## src/rtl/segscan_decoder_if.sv

```systemverilog
// Bus between the display-scanner side and the segscan decoder: the sampled
// scan lines, the frame-buffer read port and the status/error outputs.
interface segscan_decoder_if;
   logic [11:0] sel;
   logic [13:0] segm;
   logic [3:0]  rd_addr;
   logic [3:0]  rd_data;
   logic        clr_err;
   logic        in_sync;
   logic        frame_done;
   logic [7:0]  frame_cnt;
   logic        err_sel;
   logic        err_glyph;

   // Scanner / host side: drives the scan lines, read address and clear.
   modport master (
      output sel, segm, rd_addr, clr_err,
      input  rd_data, in_sync, frame_done, frame_cnt, err_sel, err_glyph
   );

   // Decoder side.
   modport slave (
      input  sel, segm, rd_addr, clr_err,
      output rd_data, in_sync, frame_done, frame_cnt, err_sel, err_glyph
   );
endinterface

```

## src/rtl/segscan_decoder.sv

```systemverilog
// Receive-side decoder for the 12-digit multiplexed 14-segment display bus.
// Samples digit-select and segment lines, follows the scan sequence, decodes
// each glyph to a 4-bit character code and publishes every complete, clean
// frame into a 12-entry visible buffer with a registered read port.
module segscan_decoder (
   input  logic               clk,
   input  logic               rst,
   segscan_decoder_if.slave   bus
);

   localparam int unsigned NDIG     = 12;
   localparam logic [3:0]  LAST_POS = 4'd11;
   localparam logic [3:0]  CODE_BAD = 4'd15;

   // Glyph patterns, bit 13 = segment a.
   localparam logic [13:0] GLYPH_SPACE = 14'b00000000000000;
   localparam logic [13:0] GLYPH_0     = 14'b11111100001001;
   localparam logic [13:0] GLYPH_1     = 14'b01100000001000;
   localparam logic [13:0] GLYPH_8     = 14'b11111111000000;
   localparam logic [13:0] GLYPH_A     = 14'b11101111000000;
   localparam logic [13:0] GLYPH_B     = 14'b11110001010010;
   localparam logic [13:0] GLYPH_E     = 14'b10011110000000;
   localparam logic [13:0] GLYPH_F     = 14'b10001110000000;
   localparam logic [13:0] GLYPH_L     = 14'b00011100000000;
   localparam logic [13:0] GLYPH_S     = 14'b10110111000000;

   typedef enum logic {
      SYNC = 1'b0,
      RUN  = 1'b1
   } state_t;

   // Scan tracking
   state_t      state, state_nxt;
   logic [3:0]  pos, pos_nxt;
   logic [11:0] s_sel;
   logic [13:0] s_segm;
   logic [11:0] expect_sel;
   logic        sync_hit;

   // Decode / write control
   logic [3:0]  code;
   logic        glyph_bad;
   logic        wr_en;
   logic [3:0]  wr_pos;
   logic        sel_err;
   logic        clean, clean_nxt;
   logic        commit_req, commit_pend;

   // Buffers and registered outputs
   logic [3:0]  shadow  [NDIG];
   logic [3:0]  visible [NDIG];
   logic [3:0]  rd_data_q;
   logic        frame_done_q;
   logic [7:0]  frame_cnt_q;
   logic        err_sel_q;
   logic        err_glyph_q;
   logic        in_sync_c;

   assign expect_sel = 12'd1 << pos;
   assign sync_hit   = (s_sel == 12'h001);

   // Input stage: every decision below uses these registered copies.
   // NOTE: sequential state is assigned with non-blocking (<=) so every flop
   // samples pre-edge values regardless of block evaluation order.
   always_ff @(posedge clk or posedge rst) begin
      if (rst) begin
         s_sel  <= '0;
         s_segm <= '0;
      end else begin
         s_sel  <= bus.sel;
         s_segm <= bus.segm;
      end
   end

   // Exact-match glyph decode; anything unrecognised maps to code 15.
   // NOTE: every always_comb output gets a default first, so no path can
   // leave it unassigned and infer a latch.
   always_comb begin
      code      = 4'd0;
      glyph_bad = 1'b0;
      case (s_segm)
         GLYPH_SPACE: code = 4'd0;
         GLYPH_0:     code = 4'd1;
         GLYPH_1:     code = 4'd2;
         GLYPH_8:     code = 4'd3;
         GLYPH_A:     code = 4'd4;
         GLYPH_B:     code = 4'd5;
         GLYPH_E:     code = 4'd6;
         GLYPH_F:     code = 4'd7;
         GLYPH_L:     code = 4'd8;
         GLYPH_S:     code = 4'd9;
         default: begin
            code      = CODE_BAD;
            glyph_bad = 1'b1;
         end
      endcase
   end

   // FSM state register: scan state and expected digit position.
   always_ff @(posedge clk or posedge rst) begin
      if (rst) begin
         state <= SYNC;
         pos   <= '0;
      end else begin
         state <= state_nxt;
         pos   <= pos_nxt;
      end
   end

   // FSM next state: follow the one-hot scan, drop to SYNC on any deviation.
   // A deviating sample that is exactly digit 0 restarts the frame at once.
   always_comb begin
      state_nxt = state;
      pos_nxt   = pos;
      wr_en     = 1'b0;
      wr_pos    = '0;
      sel_err   = 1'b0;
      case (state)
         SYNC: begin
            if (sync_hit) begin
               wr_en     = 1'b1;
               wr_pos    = '0;
               pos_nxt   = 4'd1;
               state_nxt = RUN;
            end
         end
         RUN: begin
            if (s_sel == expect_sel) begin
               wr_en   = 1'b1;
               wr_pos  = pos;
               pos_nxt = (pos == LAST_POS) ? 4'd0 : pos + 4'd1;
            end else begin
               sel_err = 1'b1;
               if (sync_hit) begin
                  wr_en     = 1'b1;
                  wr_pos    = '0;
                  pos_nxt   = 4'd1;
                  state_nxt = RUN;
               end else begin
                  pos_nxt   = '0;
                  state_nxt = SYNC;
               end
            end
         end
         default: begin
            pos_nxt   = '0;
            state_nxt = SYNC;
         end
      endcase
   end

   // FSM outputs.
   always_comb begin
      in_sync_c = (state == RUN);
   end

   // Frame-clean tracking: restarts at digit 0, cleared by any bad glyph.
   always_comb begin
      clean_nxt  = clean;
      commit_req = 1'b0;
      if (wr_en) begin
         clean_nxt  = ((wr_pos == 4'd0) ? 1'b1 : clean) & ~glyph_bad;
         commit_req = (wr_pos == LAST_POS) & clean & ~glyph_bad;
      end
   end

   // Shadow write and clean flag; commit request is held for one cycle so
   // the last digit lands in the shadow before it is copied out.
   // NOTE: both buffers are reset explicitly because a reset must read back
   // as spaces; a plain RAM macro could not be used here for that reason.
   always_ff @(posedge clk or posedge rst) begin
      if (rst) begin
         for (int i = 0; i < NDIG; i++) shadow[i] <= '0;
         clean       <= 1'b0;
         commit_pend <= 1'b0;
      end else begin
         if (wr_en) shadow[wr_pos] <= code;
         clean       <= clean_nxt;
         commit_pend <= commit_req;
      end
   end

   // Commit: copy shadow to visible, count the frame and pulse frame_done.
   always_ff @(posedge clk or posedge rst) begin
      if (rst) begin
         for (int i = 0; i < NDIG; i++) visible[i] <= '0;
         frame_done_q <= 1'b0;
         frame_cnt_q  <= '0;
      end else begin
         frame_done_q <= commit_pend;
         if (commit_pend) begin
            for (int i = 0; i < NDIG; i++) visible[i] <= shadow[i];
            frame_cnt_q <= frame_cnt_q + 8'd1;
         end
      end
   end

   // Registered read port; out-of-range addresses read as space.
   always_ff @(posedge clk or posedge rst) begin
      if (rst) begin
         rd_data_q <= '0;
      end else if (bus.rd_addr < 4'd12) begin
         rd_data_q <= visible[bus.rd_addr];
      end else begin
         rd_data_q <= '0;
      end
   end

   // Sticky error flags; a new error in the clearing cycle keeps the flag set.
   always_ff @(posedge clk or posedge rst) begin
      if (rst) begin
         err_sel_q   <= 1'b0;
         err_glyph_q <= 1'b0;
      end else begin
         err_sel_q   <= (err_sel_q & ~bus.clr_err) | sel_err;
         err_glyph_q <= (err_glyph_q & ~bus.clr_err) | (wr_en & glyph_bad);
      end
   end

   assign bus.rd_data    = rd_data_q;
   assign bus.in_sync    = in_sync_c;
   assign bus.frame_done = frame_done_q;
   assign bus.frame_cnt  = frame_cnt_q;
   assign bus.err_sel    = err_sel_q;
   assign bus.err_glyph  = err_glyph_q;

endmodule

```

## src/flat_wrapper.sv

```systemverilog
// flat-port wrapper written by rule: the top's interface ports become plain ports
module segscan_decoder_flat 
  (clk, rst, bus_sel, bus_segm, bus_rd_addr, bus_clr_err, bus_rd_data, bus_in_sync, bus_frame_done, bus_frame_cnt, bus_err_sel, bus_err_glyph);
  segscan_decoder_if bus_i ();
  input  logic clk;
  input  logic rst;
  input wire logic [$bits(bus_i.sel)-1:0] bus_sel;
  input wire logic [$bits(bus_i.segm)-1:0] bus_segm;
  input wire logic [$bits(bus_i.rd_addr)-1:0] bus_rd_addr;
  input wire logic [$bits(bus_i.clr_err)-1:0] bus_clr_err;
  output wire logic [$bits(bus_i.rd_data)-1:0] bus_rd_data;
  output wire logic [$bits(bus_i.in_sync)-1:0] bus_in_sync;
  output wire logic [$bits(bus_i.frame_done)-1:0] bus_frame_done;
  output wire logic [$bits(bus_i.frame_cnt)-1:0] bus_frame_cnt;
  output wire logic [$bits(bus_i.err_sel)-1:0] bus_err_sel;
  output wire logic [$bits(bus_i.err_glyph)-1:0] bus_err_glyph;
  assign bus_i.sel = bus_sel;
  assign bus_i.segm = bus_segm;
  assign bus_i.rd_addr = bus_rd_addr;
  assign bus_i.clr_err = bus_clr_err;
  assign bus_rd_data = bus_i.rd_data;
  assign bus_in_sync = bus_i.in_sync;
  assign bus_frame_done = bus_i.frame_done;
  assign bus_frame_cnt = bus_i.frame_cnt;
  assign bus_err_sel = bus_i.err_sel;
  assign bus_err_glyph = bus_i.err_glyph;
  segscan_decoder u_core (.clk(clk), .rst(rst), .bus(bus_i));
endmodule
```

## config.mk

```make
export PLATFORM = ihp-sg13g2
export DESIGN_NAME = segscan_decoder_flat
export DESIGN_NICKNAME = d
export VERILOG_FILES = /design/src/rtl/segscan_decoder_if.sv /design/src/rtl/segscan_decoder.sv /design/src/flat_wrapper.sv
export SDC_FILE = /design/constraint.sdc
export NUM_CORES = 1
export LEC_CHECK = 0
export ABC_AREA = 1
export BUFFER_PORTS_ARGS = -buffer_cell sg13g2_buf_4
export CAP_MARGIN = 30
export CORE_ASPECT_RATIO = 0.5
export CORE_UTILIZATION = 42
export CTS_CLUSTER_SIZE = 4
export DETAILED_ROUTE_END_ITERATION = 8
export PLACE_DENSITY_LB_ADDON = 0.15
export SYNTH_ARGS = -nofsm -noshare
export SYNTH_HDL_FRONTEND = slang
export SYNTH_SLANG_ARGS = --single-unit
```

## constraint.sdc

```tcl
create_clock -name clk -period 3.6 [get_ports clk]
set_input_delay 0.72 -clock clk [delete_from_list [all_inputs] [get_ports clk]]
set_output_delay 0.72 -clock clk [all_outputs]
set_load 0.02 [all_outputs]
```

# After elaboration in Yosys (flattened, before gate mapping)
# Cells that the tools add are included.
[classes]
eq_ne = 14
addsub = 2
bitwise = 12
n_mux = 23
n_reduce_logical = 4
n_shift = 1
magnitude_cmp = 4
[op_table]
columns = ["operator", "count"]
rows = [
  ["$eq A14 B14 Y1 const B", 7],
  ["$bwmux W48", 1],
  ["$pmux W4 S10", 1],
  ["$mux W4", 8],
  ["$bmux W4 S4", 1],
  ["$demux W4 S4", 1],
  ["$pmux W4 S2", 2],
  ["$eq A14 B11 Y1 const B", 1],
  ["$eq A14 B13 Y1 const B", 1],
  ["$logic_not A14 Y1", 1],
  ["$eq A12 B1 Y1 const B", 1],
  ["$eq A12 B12 Y1", 1],
  ["$shl A1 B4 Y12 const A", 1],
  ["$ge A5 B5 Y1 const B", 2],
  ["$not A4 Y5", 2],
  ["$reduce_or A10 Y1", 1],
  ["$add A8 B1 Y8 const B", 1],
  ["$eq A4 B4 Y1 const B", 2],
  ["$mux W1", 8],
  ["$and A1 B1 Y1", 6],
  ["$lt A5 B1 Y1 const B", 1],
  ["$add A4 B1 Y4 const B", 1],
  ["$logic_not A4 Y1", 1],
  ["$lt A4 B4 Y1 const B", 1],
  ["5 further kinds", 7],
]
[word_totals]
reg_bits = 144
out_inout_bits = 16

# Logic depth before layout (Yosys ltp)
# Gate-level depths: netlist of the first run.
[depth]
depth_word = 10
ltp_mapped = 15

# Worst setup path before layout of the first run
# Ideal clock, no wire load.
[synth_path]
path_type = "in2reg"
from = "input port bus_rd_addr[2]"
to = "register u_core.rd_data_q[2] (netlist: u_core.bus.rd_data[2])"
path_slack_ps = 2062
required_ps = 3480
setup_time_ps = 120
arrival_ps = 1419
path_stages = 8
cell_sequence = "buf_1 -> inv_1 -> buf_1 -> a21oi_1 -> o21ai_1 -> nand3_1 -> nand3_1 -> nand2b_1"
[synth_via]
elab_chain_cells = 5
word_cells_on_any_way = 6
classes_between = "1 x order compare; 4 x mux; 1 x bitwise"
[synth_lines]
columns = ["element", "line", "rtl"]
rows = [
  ["start, declared", "flat_wrapper.sv:9", "input wire logic [$bits(bus_i.rd_addr)-1:0] bus_rd_addr;"],
  ["$not A4 Y5 (implied by the code)", "segscan_decoder.sv:203", "rd_data_q <= visible[bus.rd_addr];"],
  ["$bmux W4 S4", "segscan_decoder.sv:203", ""],
  ["$mux W4 (implied by the code) (2 in series)", "segscan_decoder.sv:203", ""],
  ["$mux W4 (*)", "segscan_decoder.sv:202", "end else if (bus.rd_addr < 4'd12) begin"],
  ["end signal, assigned", "segscan_decoder.sv:203", ""],
  ["end, declared", "segscan_decoder.sv:52", "logic [3:0] rd_data_q;"],
]
# Mark *: on every way between the ends. The rest lies on a longest branch, timed or not. The select of a mux whose other input is x is not followed.
# A chain may end at the register's enable or synchronous reset.

# Worst setup path in the final report of the first run
[layout_path]
from = "register u_core.pos[0]"
to = "register u_core.shadow[21] (netlist name)"
[layout_via]
elab_chain_cells = 10
word_cells_on_any_way = 13
classes_between = "2 x order compare; 1 x eq/ne; 1 x shift; 7 x mux; 1 x bitwise; 1 x reduce/logical"
[layout_lines]
columns = ["element", "line", "rtl"]
rows = [
  ["start, declared", "segscan_decoder.sv:34", "logic [3:0] pos, pos_nxt;"],
  ["start signal, assigned", "segscan_decoder.sv:106", "pos <= pos_nxt;"],
  ["$shl A1 B4 Y12", "segscan_decoder.sv:59", "assign expect_sel = 12'd1 << pos;"],
  ["$eq A12 B12 Y1", "segscan_decoder.sv:128", "if (s_sel == expect_sel) begin"],
  ["$mux W4", "segscan_decoder.sv:128", ""],
  ["$pmux W4 S2", "segscan_decoder.sv:118", "case (state)"],
  ["$not A4 Y5 (implied by the code)", "segscan_decoder.sv:177", "if (wr_en) shadow[wr_pos] <= code;"],
  ["$ge A5 B5 Y1 (implied by the code) / $lt A5 B1 Y1 (equally long branches)", "segscan_decoder.sv:177", ""],
  ["$logic_and A1 B1 Y1 (implied by the code)", "segscan_decoder.sv:177", ""],
  ["$mux W4 (implied by the code)", "segscan_decoder.sv:177", ""],
  ["$demux W4 S4", "segscan_decoder.sv:177", ""],
  ["$bwmux W48", "segscan_decoder.sv:177", ""],
  ["end signal, assigned by index", "segscan_decoder.sv:177", ""],
  ["end, declared", "segscan_decoder.sv:50", "logic [3:0] shadow [NDIG];"],
]
# Parallel ways exist; a longest one is shown, timed or not.

==> flow_results.org, run 1 <==
** Power
- Power per standard cell area :: 296 nW/um^2
- VDD IR max :: 4640 uV
- Design Power :: 4.17 mW
- For this design the static power due to leakage is 885 nW.

** Timing
- Final period util :: 61.9%
- Final TNS setup :: 0 ns
- Max Freq :: 449 MHz
- Setup ws final :: between 1 and 1.5 ns
- Final Hold Fails :: 0
- Number of max-fanout violations in the final report :: 1
- Setup violations remaining at the end of the flow were counted as 0.
- For the finished layout, the period the worst path requires is 2.23 ns.
- Worst Max-Slew Pin Slew :: about 0.45 ns
- Post-route clock skew :: 0.00683 ns
- The final number of max-transition violations came to 0.
- The worst pin sits at a relative slew slack of 81.9%.
- Setup repair after global routing missed its margin :: false
- Across all hold checks on the routed design, the worst slack comes to approximately 0.28 ns.

** Clocking
- Clk root buf :: buf_8
- Buffers inserted during clock tree synthesis total 49.
- The clock reaches the later pin of the worst-skew pair after 0.37 ns.
- Number of levels the H-tree was split into :: 5
- CTS tree :: built
- After clock tree synthesis, the clock-pin slew on the worst setup and hold paths is 0.03 ns.
- Number of buffers on the longest clock path :: 3
- Post-CTS setup buffers :: 0
- In this run, post-CTS repair resized a total of 0 instances.
- In this run, post-CTS hold repair placed 0 buffers.
- Number of clock sinks :: approximately 140

** Routing
- The first TritonRoute pass finished after 4 iterations.
- Wire length per cell after detailed routing :: 24.4 um
- Detailed router's first-iteration violation count :: around 260
- Aggregate routed wire length :: 20100 um
- Dividing the detail-routed via count by the number of cells gives 5.81.
- Remaining DRCs :: 0
- The detail route stage leaves a number of antenna-violating nets equal to 0.
- Via count :: between 4000 and 5000

** Setup path
- Worst Path Arrival :: 2.45 ns
- STA classifies the critical path endpoint as a flop.
- On the worst path, the slowest cell contributes a delay of 0.31 ns.
- Required time of the critical path :: 3.82 ns
- Together, buffers and inverters on the worst path number 2.
- STA classifies the critical path startpoint as a flop.
- The worst register-to-register path begins at u_core.pos[0]$_DFFE_PP0P_.
- The worst setup path is of the flop to flop kind.
- The critical path goes through nand2_2 > nor3_1 > xor2_1 > nor2_1 > nand3_1 > nor2_2 > buf_1 > buf_1 > nand2b_1 > o21ai_1.
- The kind of cell with the highest combined delay along the critical path is simple AND/OR/NAND/NOR gates.
- The most numerous cell type found on the critical path is buf_1.
- Worst path slowest cell :: dfrbpq_1
- Of all nets on the critical path, the largest fanout is 8.
- Timing startpoint of the critical path :: u_core.pos[0]$_DFFE_PP0P_

** Cells and area
- The finished layout holds between 800 and 900 standard cells, fillers aside.
- Share of cells above drive strength 1 :: 14.3%
- The area growth from synthesis to layout is 20.0%.
- Final design area excluding fillers :: 14100 um^2
- Cells fill between 50% and 60% of the core in the end.
- The final layout contains 846 nets.
- Across the whole layout, storage elements account for roughly 7100 um^2.
- Diode count :: 0
- Area used by multi-input combinational logic :: between 3000 and 4000 um^2
- Layout fillers :: 1479

** Synth
- Most area-consuming cells after synthesis :: dfrbpq_1, o21ai_1, nand2_1
- Number of distinct library cells after synthesis :: 30
- The mapped netlist covers 11700 um^2.
- The top cell type by area accounts for 60.1% of the synthesized area.
- Average footprint of a synthesized cell :: 17.0 um^2
- Number of instances in the synthesized netlist :: 692
- Flip-flop cell with the highest count after synthesis :: dfrbpq_1
- Cell type with the largest total area after synthesis :: dfrbpq_1
- The number of nets handed over by synthesis was 725.
- Synthesis inferred 144 register bits.
- After synthesis, flip-flops and latches occupy 60.1% of the total area.
- For this run, the number of Yosys warnings is 1.

** Hold path
- The path class of the tightest hold or removal check is flop to flop.
- Critical hold path startpoint :: u_core.bus.frame_cnt[7]$_DFFE_PP0P_

** Floorplanning
- The floorplan step set the die height to 153 um.
- Core Region :: 26800 um^2
- The floorplan step defined a die boundary enclosing between 40000 and 50000 um^2.
- The floorplan has 30 rows.
- Number of well taps :: 0
- Die width :: 271 um
- Boundary pin count :: 49
- Once the floorplan was initialized, standard cells occupied 43.8% of the core.

** GRT
- Via count of the first global-routing pass :: 5122
- Maximum number of pins on one net before global-route repair :: 17
- Global-route usage over all layers :: 6.70%
- The first global-routing pass estimated 32700 um of wire.
- Leftover overflow at the end of global routing :: 0
- Number of antenna violations at the first check in global routing :: 0

** Place
- I/O Buffers :: 48
- At the end of routability-driven placement, the weighted congestion stood at 0.477.
- At the placement stage, the worst setup path has a slack of roughly 1.4 ns.
- Placed cell count :: 762
- In this run the cell area measured after placement is between 10000 and 15000 um^2.
- Detailed placement finished with a half-perimeter wire length of 15100 um.

** Status
- The flow ran to the end, but the final reports show violations.
- Failing checks :: max-fanout violations

** Job
- Across the run, the number of max-cap violations was 0.
-- routing by layer --
metal,track usage (%),vias up,wire length [um]
Metal1,-,2622,-
Metal2,15.0,2113,9790
Metal3,12.1,73,9890
Metal4,0,0,466
Metal5,0,-,0
-- worst paths after layout --
kind / end / slack (ns) / depth (start not counted)
worst max-delay path: u_core.shadow[21]$_DFFE_PP0P_ / 1.37 / 10
worst min-delay path: u_core.bus.frame_cnt[7]$_DFFE_PP0P_ / 0.28 / 1
worst max register to register: u_core.shadow[21]$_DFFE_PP0P_ / 1.37 / 10
worst min register to register: u_core.bus.frame_cnt[7]$_DFFE_PP0P_ / 0.28 / 1
max in group asynchronous: u_core.shadow[36]$_DFFE_PP0P_ / 2.01 / 6
min in group asynchronous: u_core.shadow[46]$_DFFE_PP0P_ / 0.61 / 2
-- Yosys cell counts (2+ instances only) --
cell / n
dfrbpq_1: 144
nand2_1: 100
o21ai_1: 82
inv_1: 81
a21oi_1: 64
nor2_1: 54
nand3_1: 38
buf_1: 26
nand2b_1: 18
nor3_1: 13
mux2_1: 12
nand4_1: 9
nor2_2: 8
nor2b_1: 8
nand2_2: 7
xnor2_1: 5
xor2_1: 5
buf_8: 3
buf_4: 2
nand2b_2: 2
nor4_1: 2
-- kinds of logic (layout without fill, tap and decap cells) --
family	count (synthesis)	after routing	synth area share, %
simple gates	261	261	18.4
buf+inv	117	252	6.98
xor+xnor	10	10	1.24
compound gates	148	148	11.5
flops	144	144	60.1
mux	12	12	1.85
-- sequential cells by signal (all words and copies together) (netlist names), 4 cells and up --
| name | cells |
|---|---|
| u_core.shadow | 48 |
| u_core.s_sel | 12 |
| u_core.bus.frame_cnt | 8 |
| u_core.s_segm | 14 |
| u_core.bus.rd_data | 4 |
| u_core.visible | 48 |
| u_core.pos | 4 |
-- layout by cell type, fill, tap and decap left out, types with 2 or more instances in the layout --
cell / Yosys / layout
nand2b_2: 2 / 2
nor4_1: 2 / 2
o21ai_1: 82 / 82
nor2_2: 8 / 8
buf_16: 1 / 16
nand2b_1: 18 / 18
a21oi_1: 64 / 64
dfrbpq_1: 144 / 144
nor2_1: 54 / 54
nor3_1: 13 / 13
inv_1: 81 / 97
mux2_1: 12 / 12
nand2_2: 7 / 7
buf_1: 26 / 55
nand4_1: 9 / 9
buf_8: 3 / 33
nand2_1: 100 / 100
nor2b_1: 8 / 8
xor2_1: 5 / 5
xnor2_1: 5 / 5
buf_4: 2 / 48
nand3_1: 38 / 38
-- cell type report --
cell class	instances	area share, %
sequential	144	50.1
multi-input combinational	431	27.5
clock buffer	49	10.7
timing repair buffer	103	7.78
inverter	84	3.39
clock inverter	16	0.618
-- where the power goes --
| group | internal, mW | total [mW] | switching [mW] |
|---|---|---|---|
| clock | 1.33 | 1.90 | 0.568 |
| sequential | 2.18 | 2.18 | 0.00737 |
| combinational | 0.0374 | 0.0912 | 0.0537 |
| total | 3.54 | 4.17 | 0.629 |
Power figures use the tool's default switching activity.
==> run 2, diff against run 1 <==
==> constraint.sdc (replaced) <==
create_clock -name clk -period 1.9 [get_ports clk]
set_input_delay 0.38 -clock clk [delete_from_list [all_inputs] [get_ports clk]]
set_output_delay 0.38 -clock clk [all_outputs]
set_load 0.02 [all_outputs]
==> run 2 against run 1 <==
The flow still finishes with violations (max-fanout violations); wire length rose by 1.5%; first-iteration DRC count fell by 3.1%; critical path depth rose by 1; combinational power rose by 93%; count of clock-buffer cells in the layout did not move; critical endpoint is now u_core.shadow[40]$_DFFE_PP0P_.
==> flow_results.org, run 2 (synthesis results as in run 1) <==
** Place
- Post-placement worst setup slack :: 0.135 ns (-1.27 ns)
- The number of cells after detailed placement was 771 (+1.2%).
- The instance area after placement is 12600 um^2 (+0.93%).
- Placed wire-length estimate after detailed placement :: 15200 um (+0.45%)
- Final Wtd Congestion :: 0.478 (+0.13%)
- The total of buffers placed on input and output ports is 48 (unchanged).

** Cells and area
- Diode count :: 0 (unchanged)
- Most common cell after layout, fill and taps aside :: dfrbpq_1
- The fraction of layout cells with a size suffix above 1 was 14.9% (+0.67 points).
- The finished layout cell area is 14200 um^2 (+0.91%).
- Compared with the post-synthesis result, the final layout area differs by 21.1%.
- Filler-free cell count of the finished design :: 837 (+1.2%)
- In the final layout, the registers with the most flip-flops are u_core.shadow (48), u_core.visible (48), u_core.s_segm (14).
- The library cells used most frequently in the layout, excluding fill and tap cells, are dfrbpq_1, nand2_1, inv_1.
- Final net count :: 856 (+1.2%)

** GRT
- The maximum number of pins on one net before global-route repair came to 17 (unchanged).
- Grt Metal3 use :: 12.1% (unchanged)
- The total track usage was 6.75% (+0.044 points).
- First-pass GRT wire length :: 33100 um (+0.95%)
- Via count of the first global-routing pass :: 5236 (+2.2%)
- Routing usage on Metal2 :: 15.2% (+0.20 points)
- Number of antenna violations at the first check in global routing :: 0 (unchanged)
- GR Layer Usage Metal4 :: 0% (unchanged)
- Most congested layer reported by global routing :: Metal2
- The global-route congestion overflow total came to 0 (unchanged).

** Power
- VDD IR max :: 5030 uV (+8.2%)
- Design Power :: 7.91 mW (+90%)
- The power per unit of standard cell area is 556 nW/um^2 (+88%).
- The leakage power summed over all cells is 881 nW (-0.42%).

** Routing
- The detailed-route via count was 4844 (+0.75%).
- The count of TritonRoute iterations in the first routing pass was 4 (unchanged).
- Final antenna-violating net count :: 0 (unchanged)
- The final wirelength was 20400 um (+1.5%).
- Via density per instance :: 5.79 (-0.45%)
- The starting DRC count in detailed routing was 248 (-3.1%).
- The total DRC errors in the routed layout was 0 (unchanged).
- Wire length per cell after detailed routing :: 24.4 um (+0.29%)

** Floorplanning
- The I/O pin count is 49 (unchanged).
- The floorplan row count was 30 (unchanged).
- Initial cell density of the core :: 43.8% (unchanged)
- The die boundary height came to 153 um (unchanged).
- The floorplan die area was 41600 um^2 (unchanged).
- Core Region :: 26800 um^2 (unchanged)
- The die extent in x is 271 um (unchanged).
- The inserted tap cell count was 0 (unchanged).

** Setup path
- Endpoint type of the worst setup path :: flop
- The worst setup path is of the flop to flop kind.
- Cell class contributing the biggest share of worst-path delay :: simple AND/OR/NAND/NOR gates
- Count of buffer and inverter cells on the critical path :: 3 (+1)
- The highest cell delay on the worst timing path was 0.21 ns (-0.10 ns).
- For this design, the slowest cell found on the critical path is dfrbpq_1.
- Required time of the critical path :: 2.13 ns (-1.69 ns)
- The data arrival time of the critical path came to 1.96 ns (-0.49 ns).
- Kind of start point of the critical path :: flop
- Worst-path maximum fanout :: 8 (unchanged)
- Chain of cells forming the critical path :: inv_2 > buf_1 > nand3_1 > xnor2_1 > nor2_1 > nand3_1 > nor2_2 > buf_8 > nand2b_1 > nor2_1 > a21oi_1

** Timing
- The number of hold violations in the final report was 0 (unchanged).
- Setup violations, final :: 0 (unchanged)
- Setup repair after global routing left no endpoint under its margin.
- The relative slew slack was 83.7% (+1.9 points).
- The upper clock frequency limit came to 578 MHz (+29%).
- Tmin final :: 1.73 ns (-0.496 ns)
- Number of max-fanout violations in the final report :: 1 (unchanged)
- Max-slew violation count :: 0 (unchanged)
- Worst Max-Slew Pin Slew :: 0.408 ns (-0.0466 ns)
- Setup ws final :: 0.169 ns (-1.20 ns)
- Final period util :: 91.1% (+29 points)
- Post-route clock skew :: 0.00568 ns (-0.00115 ns)
- The summed negative setup slack over all endpoints is 0 ns (unchanged).

** Clocking
- The total number of H-tree levels was 5 (unchanged).
- The post-cts hold buffer count is 0 (unchanged).
- The number of clock sinks was 144 (unchanged).
- TritonCTS built the clock tree.
- The clock transition at the registers of the reported paths came to 0.02 ns (about the same).
- The maximum count of clock buffers along a single path was 3 (unchanged).
- Cts bufs inserted :: 49 (unchanged)
- The clock insertion delay at the later pin of the skew report is 0.36 ns (about the same).
- The tree is rooted in a buf_8.

** Status
- Failing checks :: max-fanout violations
- Result of the run :: finished, violations left

** Job
- The number of max-cap violations was 0 (unchanged).

** Hold path
- The min-delay analysis places its worst path in the category primary input to flop.
## run 2: metrics by stage
step	hold WS, ns	util [%]
final	0.104	53.1
after global routing	0.0671	53.1
after CTS	0.0865	53.0
after detailed placement	0.280	47.1
after global placement	0.276	47.1
after floorplan	0.191	-
## run 2: final timing paths
kind	slack, ns	cells past startpoint	start	to
max in group asynchronous	1.06	4	rst	u_core.shadow[0]$_DFFE_PP0P_
hold reg to reg	0.28	1	u_core.bus.frame_cnt[7]$_DFFE_PP0P_	u_core.bus.frame_cnt[7]$_DFFE_PP0P_
min in group asynchronous	0.31	2	rst	u_core.shadow[12]$_DFFE_PP0P_
setup / recovery	0.17	11	u_core.pos[2]$_DFFE_PP0P_	u_core.shadow[40]$_DFFE_PP0P_
hold / removal	0.10	1	bus_segm[2]	u_core.s_segm[2]$_DFF_PP0_
setup reg to reg	0.17	11	u_core.pos[2]$_DFFE_PP0P_	u_core.shadow[40]$_DFFE_PP0P_
## run 2: layout make-up
type | count | area [um^2]
fillers | 1463 | 12600
clock inverters | 16 | 87.1
repair buffers | 113 | 1220
inverters | 84 | 479
clock buffers | 49 | 1500
multi-input cells | 431 | 3870
flip-flops and latches | 144 | 7050
## run 2: repair_timing
action / 4_1_cts / 5_1_grt
gates resized for setup: 0 / 1
setup buffers: 0 / 1
setup endpoints to repair: 0 / 21
## run 2: worst reg2reg max path: cells and delay by family (launching register included)
family                    cells  stage delay, ns
and+or+nand+nor               6            0.85
DFF                           1            0.21
xor gates and xnor gates      1            0.12
AOI/OAI and AO/OA             1            0.05
buffers and inverters         3            0.37
## run 2: power by group
group | internal (mW) | switching [mW] | total, mW
logic | 0.0729 | 0.103 | 0.176
clock network | 2.52 | 1.08 | 3.60
registers | 4.12 | 0.0148 | 4.14
total | 6.71 | 1.20 | 7.91
## run 2: per-layer routing
layer   vias up  wire [um]
Metal1     2638          -
Metal2     2150      10300
Metal3       53       9890
Metal4        3        272
Metal5        -         33
